--- src/rtl/pc_gen_pkg.sv ---
// Shared encodings for the program-counter generator.
// Holds branch/jump type codes, the fetch FSM state codes and
// a small alignment helper used by the target datapath.
package pc_gen_pkg;

  // Branch type encoding (execute-stage control)
  localparam int BRAN_WIDTH = 2;
  localparam logic [BRAN_WIDTH-1:0] BRAN_NONE   = 2'd0;
  localparam logic [BRAN_WIDTH-1:0] BRAN_TYPE_A = 2'd1;  // taken when zero
  localparam logic [BRAN_WIDTH-1:0] BRAN_TYPE_B = 2'd2;  // taken when not zero

  // Jump type encoding
  localparam int JUMP_WIDTH = 2;
  localparam logic [JUMP_WIDTH-1:0] JUMP_NONE = 2'd0;
  localparam logic [JUMP_WIDTH-1:0] JUMP_JAL  = 2'd1;
  localparam logic [JUMP_WIDTH-1:0] JUMP_JALR = 2'd2;

  // Fetch sequencer states
  localparam logic [1:0] PCG_BOOT = 2'd0;
  localparam logic [1:0] PCG_RUN  = 2'd1;
  localparam logic [1:0] PCG_HALT = 2'd2;

  // With 32-bit alignment a set bit 1 is illegal; with 16-bit alignment
  // bit 0 is always cleared upstream so nothing can be misaligned.
  function automatic logic is_misaligned(input logic bit1, input int ialign);
    return (ialign == 32) && bit1;
  endfunction

endpackage

--- src/rtl/pc_target.sv ---
// Combinational next-PC target select with misalignment detection.
// Latency: 0 cycles (pure combinational).
// Backpressure: none; output simply tracks the inputs.
module pc_target
  import pc_gen_pkg::*;
#(
  parameter int CPU_WIDTH = 32,
  parameter int IALIGN    = 32
) (
  input  logic [CPU_WIDTH-1:0]  curr_pc_i,
  input  logic [BRAN_WIDTH-1:0] branch_i,
  input  logic                  zero_i,
  input  logic [JUMP_WIDTH-1:0] jump_i,
  input  logic [CPU_WIDTH-1:0]  reg1_rdata_i,
  input  logic [CPU_WIDTH-1:0]  imm_i,
  input  logic                  trap_i,
  input  logic [CPU_WIDTH-1:0]  trap_vec_i,
  input  logic                  mret_i,
  input  logic [CPU_WIDTH-1:0]  mepc_i,
  output logic [CPU_WIDTH-1:0]  target_o,
  output logic                  misaligned_o
);

  logic [CPU_WIDTH-1:0] pc_plus_imm;
  logic [CPU_WIDTH-1:0] pc_plus_4;
  logic [CPU_WIDTH-1:0] jalr_tgt;
  logic                 taken;
  logic                 check_align;

  // Adders (modulo 2^CPU_WIDTH) and the jalr bit-0 clear
  always_comb begin
    pc_plus_imm = curr_pc_i + imm_i;
    pc_plus_4   = curr_pc_i + CPU_WIDTH'(4);
    jalr_tgt    = (reg1_rdata_i + imm_i) & ~CPU_WIDTH'(1);
    taken       = ((branch_i == BRAN_TYPE_A) &&  zero_i) ||
                  ((branch_i == BRAN_TYPE_B) && !zero_i);
  end

  // Priority select; only control-flow targets are alignment-checked
  always_comb begin
    target_o    = pc_plus_4;
    check_align = 1'b0;
    if (trap_i) begin
      target_o = trap_vec_i;
    end else if (mret_i) begin
      target_o = mepc_i;
    end else if (taken) begin
      target_o    = pc_plus_imm;
      check_align = 1'b1;
    end else if (jump_i == JUMP_JAL) begin
      target_o    = pc_plus_imm;
      check_align = 1'b1;
    end else if (jump_i == JUMP_JALR) begin
      target_o    = jalr_tgt;
      check_align = 1'b1;
    end
    misaligned_o = check_align && is_misaligned(target_o[1], IALIGN);
  end

endmodule

--- src/rtl/pc_gen.sv ---
// Program-counter register, fetch sequencing (BOOT/RUN/HALT) and instret.
// Latency: curr_pc takes next_pc one cycle after a commit; next_pc is combinational.
// Backpressure: ena=0 or if_ack=0 stalls the PC, counter and FSM.
module pc_gen
  import pc_gen_pkg::*;
#(
  parameter int                   CPU_WIDTH = 32,
  parameter logic [CPU_WIDTH-1:0] RESET_VEC = '0,
  parameter int                   IALIGN    = 32,
  parameter int                   CNT_WIDTH = 64
) (
  input  logic                  clk,
  input  logic                  rst,
  input  logic                  ena,
  output logic                  if_req,
  input  logic                  if_ack,
  input  logic [BRAN_WIDTH-1:0] branch,
  input  logic                  zero,
  input  logic [JUMP_WIDTH-1:0] jump,
  input  logic [CPU_WIDTH-1:0]  reg1_rdata,
  input  logic [CPU_WIDTH-1:0]  imm,
  input  logic                  trap,
  input  logic [CPU_WIDTH-1:0]  trap_vec,
  input  logic                  mret,
  input  logic [CPU_WIDTH-1:0]  mepc,
  input  logic                  halt_req,
  input  logic                  resume,
  output logic [CPU_WIDTH-1:0]  curr_pc,
  output logic [CPU_WIDTH-1:0]  next_pc,
  output logic                  misalign,
  output logic                  halted,
  output logic [CNT_WIDTH-1:0]  instret
);

  logic [1:0]           state_q, state_d;
  logic [CPU_WIDTH-1:0] pc_q, pc_d;
  logic                 misalign_q, misalign_d;
  logic [CNT_WIDTH-1:0] instret_q, instret_d;
  logic                 halt_pend_q, halt_pend_d;

  logic [CPU_WIDTH-1:0] target;
  logic                 tgt_misaligned;
  logic                 commit;

  pc_target #(
    .CPU_WIDTH (CPU_WIDTH),
    .IALIGN    (IALIGN)
  ) u_target (
    .curr_pc_i    (pc_q),
    .branch_i     (branch),
    .zero_i       (zero),
    .jump_i       (jump),
    .reg1_rdata_i (reg1_rdata),
    .imm_i        (imm),
    .trap_i       (trap),
    .trap_vec_i   (trap_vec),
    .mret_i       (mret),
    .mepc_i       (mepc),
    .target_o     (target),
    .misaligned_o (tgt_misaligned)
  );

  // A misaligned control-flow target is redirected to the trap handler
  always_comb begin
    next_pc = tgt_misaligned ? trap_vec : target;
    commit  = (state_q == PCG_RUN) && if_ack && ena;
  end

  // FSM, PC, misalign pulse, halt latch and retired-instruction counter
  always_comb begin
    state_d     = state_q;
    pc_d        = pc_q;
    misalign_d  = 1'b0;
    instret_d   = instret_q;
    halt_pend_d = halt_pend_q;
    case (state_q)
      PCG_BOOT: state_d = PCG_RUN;
      PCG_RUN: begin
        if (commit) begin
          pc_d       = next_pc;
          misalign_d = tgt_misaligned;
          // Trap-redirected commits do not retire an instruction
          if (!trap && !tgt_misaligned) begin
            instret_d = instret_q + CNT_WIDTH'(1);
          end
          if (halt_req || halt_pend_q) begin
            state_d     = PCG_HALT;
            halt_pend_d = 1'b0;
          end
        end else if (halt_req) begin
          // Remember the request until the next commit
          halt_pend_d = 1'b1;
        end
      end
      PCG_HALT: begin
        if (trap) begin
          pc_d    = trap_vec;
          state_d = PCG_RUN;
        end else if (resume && !halt_req) begin
          state_d = PCG_RUN;
        end
      end
      default: state_d = PCG_BOOT;
    endcase
  end

  // State registers with asynchronous reset
  always_ff @(posedge clk or posedge rst) begin
    if (rst) begin
      state_q     <= PCG_BOOT;
      pc_q        <= RESET_VEC;
      misalign_q  <= 1'b0;
      instret_q   <= '0;
      halt_pend_q <= 1'b0;
    end else begin
      state_q     <= state_d;
      pc_q        <= pc_d;
      misalign_q  <= misalign_d;
      instret_q   <= instret_d;
      halt_pend_q <= halt_pend_d;
    end
  end

  assign curr_pc  = pc_q;
  assign misalign = misalign_q;
  assign instret  = instret_q;
  assign if_req   = (state_q == PCG_RUN);
  assign halted   = (state_q == PCG_HALT);

endmodule

--- config.mk ---
export PLATFORM = ihp-sg13g2
export DESIGN_NAME = pc_gen
export DESIGN_NICKNAME = d
export VERILOG_FILES = /design/src/rtl/pc_gen_pkg.sv /design/src/rtl/pc_target.sv /design/src/rtl/pc_gen.sv
export SDC_FILE = /design/constraint.sdc
export NUM_CORES = 1
export LEC_CHECK = 0
export BUFFER_PORTS_ARGS = -buffer_cell sg13g2_buf_1
export CORE_ASPECT_RATIO = 1.4
export CORE_MARGIN = 20
export CORE_UTILIZATION = 35
export CTS_BUF_LIST = sg13g2_buf_16
export DETAILED_ROUTE_END_ITERATION = 16
export GPL_TIMING_DRIVEN = 1
export HOLD_SLACK_MARGIN = 0.05
export PLACE_DENSITY_LB_ADDON = 0.12
export SETUP_SLACK_MARGIN = 0.2
export SYNTH_ARGS = -nofsm -noshare
export SYNTH_HDL_FRONTEND = slang
export SYNTH_SLANG_ARGS = --single-unit
--- constraint.sdc ---
create_clock -name clk -period 9.75 [get_ports clk]
set_input_delay 1.95 -clock clk [delete_from_list [all_inputs] [get_ports clk]]
set_output_delay 1.95 -clock clk [all_outputs]
set_load 0.005 [all_outputs]
==> out/metrics.yaml, run 1 <==
detailed_routing:
  drtPass1Iterations: 5
  wire_per_inst_um: 32.4
  drc_errors: 0
  drt_iter0_drc: 644
  num_vias: 9985
  postRouteAntennaNets: 0
  vias_per_cell: 6.24
  totalWireLength_um: 51900
power:
  p_leak_nw: 1820
  p_per_area_nw_per_um2: 89.1
  peakVddDrop_mv: 2.41
logic_synthesis:
  synth_comb_area_leader: "simple AND/OR/NAND/NOR gates"
  synthSimpleGateAreaFrac: 0.249
  synthMuxAreaShare: 0.0213
  synth_common_cells: "148 x o21ai_1, 141 x nand2_1, 139 x xnor2_1, 113 x buf_1, 107 x nor2_1"
  syn_area_um2: 17000
  synthXorXnorAreaFrac: 0.170
  ys.flop_type: "dfrbpq_1"
  synth_seq_cells: 100
  synth_top_cell_by_area: "dfrbpq_1"
  ys_types: 31
  synth_nets: 1476
  synth-compound-area-share: 0.198
  synth.area.top_cells: "dfrbpq_1 29%, xnor2_1 12%, o21ai_1 7.9%"
  yosysMostFrequentCell: "o21ai_1"
  ys_seq_area_frac: 0.288
  synth_top_cell_area_share: 0.288
  syn_inst: 1335
  yosysWarnings: 1
  avgSynthCellArea_um2: 12.8
layout:
  drive_gt1_frac: 0.0156
  final_nets: 1732
  fillers: 3173
  n_antenna_cell: 0
  utilization: 0.410
  synthToLayoutAreaGrowth_pct: 14.9
grt:
  grt_max_degree: 17
  grt_pass1_wl_um: 75400
  grt_pass1_vias: 9815
  gr-total-overflow: 0
  track_usage: 0.0996
  antenna_found_initial: 0
floorplan:
  boundaryPins: 272
  rows: 68
  tap_cells: 0
  dieArea_um2: 68100
  core_um2: 47700
  die_w_um: 226
  start_util: 0.357
  die_height_um: 301
cts:
  clock_path_buffers: 2
  clkSlewWorstSetupHoldPaths_ns: 0.03
  cts.sinks: 100
  numCtsBuffers: 17
  cts_tree: "built"
  htreeDepth: 4
  clock_latency_ns: 0.23
  cts_hold_buf: 0
  clock-root-buffer: "buf_16"
  cts.repair.resized: 0
  cts_setup_buffers: 0
sta:
  fin_crit_ns: 6.72
  maxClockFrequency_mhz: 149
  finalMaxSlewViolations: 0
  fin_crit_sh: 0.689
  finalSetupTns_ns: 0
  finClkSkew_ns: 0.00998
  maxSlewHeadroom: 0.834
  hold_viol_final: 0
  drv_fanout: 1
  holdWs_ns: 0.281
  worst-slew-pin-transition_ns: 0.415
  rsz0062_at_grt: "false"
  setup_slack_ns: 3.03
  finalSetupViolCount: 0
critical_path:
  cp.arrival_ns: 4.77
  critPathRequiredTime_ns: 7.80
  cp_max_fo: 6
  startpoint_type: "input port"
  endpoint_kind: "output pin"
  r2r_slack_ns: 6.74
  path_class: "in -> out"
placed_design:
  gp_congestion: 0.564
  dpl.hpwl_um: 44200
  place_ws_ns: 3.04
  port_buffers: 271
status:
  violations: "max-fanout violations"
  status: "finished, violations left"
run:
  maxCapViolCount: 0
hold_path:
  hold_class: "reg -> reg"
[sequential cells by signal (all words and copies together), names as in the netlist]
name and flops:
curr_pc 32, halt_pend_q 1, instret 64, misalign 1
state_q 2
[final cells by class]
type,instances,area [um2],share of cell area
inverters,74,403,0.0206
flip-flops and latches,100,4900,0.250
clock buffers,17,771,0.0394
repair buffers,354,2570,0.131
multi-input cells,1044,10900,0.555
clock inverters,12,65.3,0.00334
[cell families (layout without fill, tap and decap cells)]
group | count (synthesis) | in the layout
mux | 20 | 20
simple gates | 493 | 493
compound gates | 332 | 332
buf+inv | 191 | 457
flops | 100 | 100
xor+xnor | 199 | 199
[worst max-delay path, cell delays in order]
cell      delay [ns]
buf_1           0.10
buf_1           0.13
a22oi_1         0.12
o21ai_1         0.09
or2_1           0.14
a221oi_1        0.34
o21ai_1         0.23
a221oi_1        0.41
a22oi_1         0.24
o21ai_1         0.18
a21oi_1         0.13
o21ai_1         0.17
o21ai_1         0.09
nand3b_1        0.14
o21ai_1         0.16
buf_1           0.12
[final timing paths]
kind / startpoint / cells after the start / to
setup / recovery: imm[2] / 16 / next_pc[31]
hold / removal: halt_pend_q / 2 / halt_pend_q
setup reg to reg: state_q[0] / 12 / instret[63]
hold reg to reg: halt_pend_q / 2 / halt_pend_q
max in group asynchronous: rst / 6 / curr_pc[15]
min in group asynchronous: rst / 2 / instret[59]
[routing by layer]
metal   routed length [um]  track usage  share of wire  up-vias
Metal5                   0            0              0        -
Metal4                2220      0.00207          0.043        0
Metal3               21700        0.147           0.42      273
Metal2               28000        0.263           0.54     4618
Metal1                   -            -              -     5094
[cells in the final DEF (no fill, tap or decap), types with 34 or more instances in the layout]
cell      Yosys  routed
xor2_1       60      60
nand3_1      62      62
xnor2_1     139     139
a21o_1       34      34
nand2_1     141     141
buf_1       113     354
a21oi_1      87      87
o21ai_1     148     148
nor2_1      107     107
inv_1        74      86
dfrbpq_1    100     100
[stage by stage]
step | cell area [um2] | total power, mW | cells
global route | 19600 | 1.84 | 1601
CTS | 19600 | 1.75 | 1601
finish | 19600 | 1.74 | 1601
floorplan | 17000 | 1.14 | 1335
global placement | 18700 | 1.35 | 1572
detailed placement | 18700 | 1.35 | 1572
[power by group]
| part | total, mW | switching [mW] | internal (mW) |
|---|---|---|---|
| clock network | 0.391 | 0.134 | 0.255 |
| registers | 0.709 | 0.0699 | 0.639 |
| logic | 0.643 | 0.381 | 0.261 |
(Power assumes the default switching activity.)
==> run 2: changes to the inputs <==
clock period = 5.79 ns   (was 9.75 ns; I/O delays follow)
==> run 2 against run 1 <==
  * The run still ends with max-fanout violations unresolved
  * Register-to-register slack worse by 3.9 ns
  * Via count is 0.37% lower
  * Sequential power is 68% higher
  * Total power is 68% higher
  * Wire length hardly changed
  * First-iteration DRC count is 1.1% lower
  * Setup slack worse by 2.4 ns
  * Clock skew is 0.0050 ns lower
  * Combinational power is 68% higher
  * Global-route usage hardly changed
  * Count of clock-buffer cells in the layout stayed put
  * Non-clock buffer count is 3 higher
  * Largest cell class unchanged
==> out/metrics.yaml, run 2 (synthesis results as in run 1) <==
floorplan:
  core_um2: 47700  # unchanged
  start_util: 0.357  # unchanged
  boundaryPins: 272  # unchanged
  rows: 68  # unchanged
  die_w_um: 226  # unchanged
  tap_cells: 0  # unchanged
  die_height_um: 301  # unchanged
  dieArea_um2: 68100  # unchanged
cts:
  cts.sinks: 100  # unchanged
  htreeDepth: 4  # unchanged
  cts_tree: "built"
  cts_hold_buf: 0  # unchanged
  numCtsBuffers: 17  # unchanged
  clkSlewWorstSetupHoldPaths_ns: 0.03  # about the same
  clock-root-buffer: "buf_16"
  clock_path_buffers: 2  # unchanged
  cts_setup_buffers: 0  # unchanged
  cts.repair.resized: 0  # unchanged
  clock_latency_ns: 0.23  # about the same
sta:
  finalMaxSlewViolations: 0  # unchanged
  finClkSkew_ns: 0.00502  # -0.00496 ns
  hold_viol_final: 0  # unchanged
  drv_fanout: 1  # unchanged
  finalSetupViolCount: 0  # unchanged
  fin_crit_ns: 5.13
  maxClockFrequency_mhz: 195
  fin_crit_sh: 0.887
  worst-slew-pin-transition_ns: 0.408  # -0.00685 ns
  finalSetupTns_ns: 0  # unchanged
  maxSlewHeadroom: 0.837  # +0.00273
  rsz0062_at_grt: "false"
layout:
  multiInputGateArea_um2: 10900  # unchanged
  final_cell_mix: "357 x buf_1, 148 x o21ai_1, 141 x nand2_1, 139 x xnor2_1, 107 x nor2_1"
  n_antenna_cell: 0  # unchanged
  fillers: 3158  # -0.47%
  synthToLayoutAreaGrowth_pct: 15.1
  drive_gt1_frac: 0.0156  # -0.0000292
  final_nets: 1735  # +0.17%
  regArea_um2: 4900  # unchanged
  largest_register_ffs: 64  # unchanged
  layout.cells.most_common: "buf_1"
  fin_cells: 1604  # +0.19%
grt:
  grt_max_degree: 17  # unchanged
  track_usage: 0.0995  # about the same
  antenna_found_initial: 0  # unchanged
  gr-total-overflow: 0  # unchanged
  grt_pass1_vias: 9805  # -0.10%
  grt_pass1_wl_um: 75300  # -0.24%
detailed_routing:
  metal3_length_um: 21600  # -0.49%
  metal2_length_um: 27900  # -0.22%
  drc_errors: 0  # unchanged
  drt_iter0_drc: 637  # -1.1%
  vias_per_cell: 6.20  # -0.56%
  num_vias: 9948  # -0.37%
  drtPass1Iterations: 5  # unchanged
  postRouteAntennaNets: 0  # unchanged
  totalWireLength_um: 52000  # about the same
  wire_per_inst_um: 32.4  # -0.12%
  metal4WireLength_um: 2420  # +8.9%
hold_path:
  hold_class: "reg -> reg"
critical_path:
  max_stage_delay_ns: 0.40  # about the same
  endpoint_kind: "output pin"
  cp_max_fo: 6  # unchanged
  worst_path_max_delay_cell: "a221oi_1"
  critPathRequiredTime_ns: 4.63  # -3.17 ns
  cp.arrival_ns: 3.98  # -0.79 ns
  path_class: "in -> out"
  path_cells: "buf_1 > buf_1 > a22oi_1 > o21ai_1 > or2_1 > a221oi_1 > o21ai_1 > a221oi_1 > a22oi_1 > o21ai_1 > a21oi_1 > o21ai_1 > o21ai_1 > nand3b_1 > o21ai_1 > buf_1"
  path_delay_family: "compound AO/OA/AOI/OAI gates"
  crit_buf_inv: 3  # unchanged
  startpoint_type: "input port"
  cpMostUsedCell: "o21ai_1"
placed_design:
  gp_congestion: 0.564  # about the same
  port_buffers: 271  # unchanged
  dpl.hpwl_um: 44100  # -0.20%
  dp_cells: 1575  # +0.19%
power:
  p_leak_nw: 1820  # -0.16%
  p_per_area_nw_per_um2: 150  # +68%
  peakVddDrop_mv: 2.41  # about the same
status:
  violations: "max-fanout violations"
  status: "finished, violations left"
run:
  maxCapViolCount: 0  # unchanged
==> run 2: cell types whose count changed in the layout (fill, tap and decap cells not counted) <==
| cell | delta |
|---|---|
| buf_1 | +3 |
==> run 2: final cells by class <==
type | instances | area share
clock buffers | 17 | 0.0394
inverters | 74 | 0.0206
clock inverters | 12 | 0.00333
multi-input cells | 1044 | 0.554
repair buffers | 357 | 0.132
flip-flops and latches | 100 | 0.250
==> run 2: final timing paths <==
kind                        startpoint     endpoint  slack, ns  cells past startpoint
max reg2reg                 state_q[0]  instret[63]       2.81                     12
max in group asynchronous          rst  instret[32]       3.44                      7
max                             imm[2]  next_pc[31]       0.66                     16
min reg2reg                instret[63]  instret[63]       0.28                      1
min                        instret[63]  instret[63]       0.28                      1
min in group asynchronous          rst  instret[61]       1.25                      2
==> run 2: where the power goes <==
part	switching, mW	total [mW]	internal (mW)
clock	0.231	0.663	0.430
sequential	0.114	1.19	1.08
combinational	0.641	1.08	0.440
total	0.986	2.93	1.95
==> run 2: metal layers <==
metal,track usage,vias up,share of wire
Metal5,0,-,0.00012
Metal4,0.00369,3,0.047
Metal3,0.146,297,0.42
Metal2,0.262,4551,0.54
Metal1,-,5097,-
==> run 2: through the flow <==
step | setup slack [ns] | utilization | hold slack (ns) | instance area (um2) | total power, mW
2_1_floorplan | 1.52 | - | 0.262 | 17000 | 1.92
6_report | 0.656 | 0.410 | 0.282 | 19600 | 2.93
5_1_grt | 0.385 | 0.410 | 0.299 | 19600 | 3.11
4_1_cts | 0.697 | 0.410 | 0.285 | 19600 | 2.95
3_5_place_dp | 0.704 | 0.393 | 0.278 | 18800 | 2.28
3_3_place_gp | 0.748 | 0.393 | 0.272 | 18800 | 2.28
==> run 3: changes to the inputs <==
MAX_ROUTING_LAYER = Metal4   (was unset)
==> run 3 against run 2 <==
  * The flow still finishes with violations (max-fanout violations)
  * Wire length up 0.13%
  * Clock power about the same
  * Hold slack better by 0.00077 ns
  * Register-to-register slack better by 0.03 ns
  * Critical path depth stayed put
  * Utilization unchanged
  * Largest cell class unchanged
  * Largest power group unchanged
==> out/metrics.yaml, run 3 (synthesis results as in run 1) <==
placed_design:
  port_buffers: 271  # unchanged
  dpl.hpwl_um: 44100  # unchanged
  gp_congestion: 0.704  # +25%
detailed_routing:
  vias_per_cell: 6.25  # +0.69%
  postRouteAntennaNets: 0  # unchanged
  drtPass1Iterations: 4  # -1
  totalWireLength_um: 52000  # +0.13%
  wire_per_inst_um: 32.4  # +0.13%
  num_vias: 10000  # +0.69%
  drc_errors: 0  # unchanged
  drt_iter0_drc: 649  # +1.9%
sta:
  fin_crit_sh: 0.878  # -0.00842
  finalMaxSlewViolations: 0  # unchanged
  holdWs_ns: 0.283  # +0.000766 ns
  finClkSkew_ns: 0.00627  # +0.00125 ns
  maxSlewHeadroom: 0.841  # +0.00410
  worst-slew-pin-transition_ns: 0.398  # -0.0103 ns
  hold_viol_final: 0  # unchanged
  fin_crit_ns: 5.09  # -0.0487 ns
  maxClockFrequency_mhz: 197  # +0.96%
  drv_fanout: 1  # unchanged
  finalSetupViolCount: 0  # unchanged
  finalSetupTns_ns: 0  # unchanged
  rsz0062_at_grt: "false"
critical_path:
  cp-startpoint: "imm[2]"
  path_class: "in -> out"
  cp.arrival_ns: 3.93  # -0.05 ns
  critPathRequiredTime_ns: 4.63  # about the same
  cp_max_fo: 6  # unchanged
  startpoint_type: "input port"
  rr_startpoint: "state_q[0]"
  r2r_slack_ns: 2.84  # +0.03 ns
  endpoint_kind: "output pin"
power:
  p_per_area_nw_per_um2: 150  # -0.16%
  peakVddDrop_mv: 2.41  # about the same
  p_leak_nw: 1820  # unchanged
status:
  status: "finished, violations left"
  violations: "max-fanout violations"
cts:
  clock_latency_ns: 0.23  # about the same
  numCtsBuffers: 17  # unchanged
  htreeDepth: 4  # unchanged
  cts_hold_buf: 0  # unchanged
  clkSlewWorstSetupHoldPaths_ns: 0.03  # about the same
  cts.sinks: 100  # unchanged
  clock-root-buffer: "buf_16"
  cts_setup_buffers: 0  # unchanged
  clock_path_buffers: 2  # unchanged
  cts.repair.resized: 0  # unchanged
  cts_tree: "built"
layout:
  final_cell_mix: "357 x buf_1, 148 x o21ai_1, 141 x nand2_1, 139 x xnor2_1, 107 x nor2_1"
  n_antenna_cell: 0  # unchanged
  largest_register_ffs: 64  # unchanged
  synthToLayoutAreaGrowth_pct: 15.1  # unchanged
  layout.cells.most_common: "buf_1"
  final_nets: 1735  # unchanged
  drive_gt1_frac: 0.0156  # unchanged
run:
  maxCapViolCount: 0  # unchanged
grt:
  grt_pass1_wl_um: 75200  # -0.13%
  track_usage: 0.138  # +0.0382
  antenna_found_initial: 0  # unchanged
  grt_pass1_vias: 9866  # +0.62%
  grt_max_degree: 17  # unchanged
  gr-total-overflow: 0  # unchanged
floorplan:
  tap_cells: 0  # unchanged
  rows: 68  # unchanged
  start_util: 0.357  # unchanged
  die_height_um: 301  # unchanged
  boundaryPins: 272  # unchanged
  dieArea_um2: 68100  # unchanged
  die_w_um: 226  # unchanged
  core_um2: 47700  # unchanged
hold_path:
  hold_start: "instret[10]"
  hold_class: "reg -> reg"
run 3: cell counts in the layout (fill, tap and decap cells not counted):
Identical to the previous run, type by type.
run 3: critical path: stages:
cell	delay (ns)
buf_1	0.11
buf_1	0.14
a22oi_1	0.12
o21ai_1	0.09
or2_1	0.14
a221oi_1	0.32
o21ai_1	0.23
a221oi_1	0.40
a22oi_1	0.24
o21ai_1	0.19
a21oi_1	0.13
o21ai_1	0.17
o21ai_1	0.09
nand3b_1	0.14
o21ai_1	0.14
buf_1	0.12
run 3: worst paths after layout:
check,end,depth (start not counted)
max,next_pc[31],16
min,instret[10],1
max reg2reg,instret[63],12
max in group asynchronous,instret[47],7
min reg2reg,instret[10],1
min in group asynchronous,instret[61],2
run 3: per-stage QoR:
| stage | cell area [um2] | total power [mW] | utilization | setup slack, ns | std cells |
|---|---|---|---|---|---|
| global route | 19600 | 3.11 | 0.410 | 0.385 | 1604 |
| finish | 19600 | 2.93 | 0.410 | 0.705 | 1604 |
| global placement | 18800 | 2.28 | 0.393 | 0.748 | 1575 |
| detailed placement | 18800 | 2.28 | 0.393 | 0.704 | 1575 |
| floorplan | 17000 | 1.92 | - | 1.52 | 1335 |
| CTS | 19600 | 2.95 | 0.410 | 0.697 | 1604 |
run 3: layout make-up:
type | instances | area [um2]
fill | 3158 | 28200
multi-input combinational | 1044 | 10900
sequential | 100 | 4900
timing repair buffer | 357 | 2590
clock buffer | 17 | 771
inverter | 74 | 403
clock inverter | 12 | 65.3
run 3: power breakdown:
part | internal, mW | switching [mW]
sequential | 1.08 | 0.114
combinational | 0.440 | 0.639
clock | 0.430 | 0.229
total | 1.95 | 0.982
run 3: layer usage:
metal | global-route usage | up-vias | wire length (um)
Metal3 | 0.147 | 318 | 21700
Metal5 | - | - | 0
Metal4 | 0.00291 | 0 | 2630
Metal1 | - | 5098 | -
Metal2 | 0.261 | 4601 | 27700
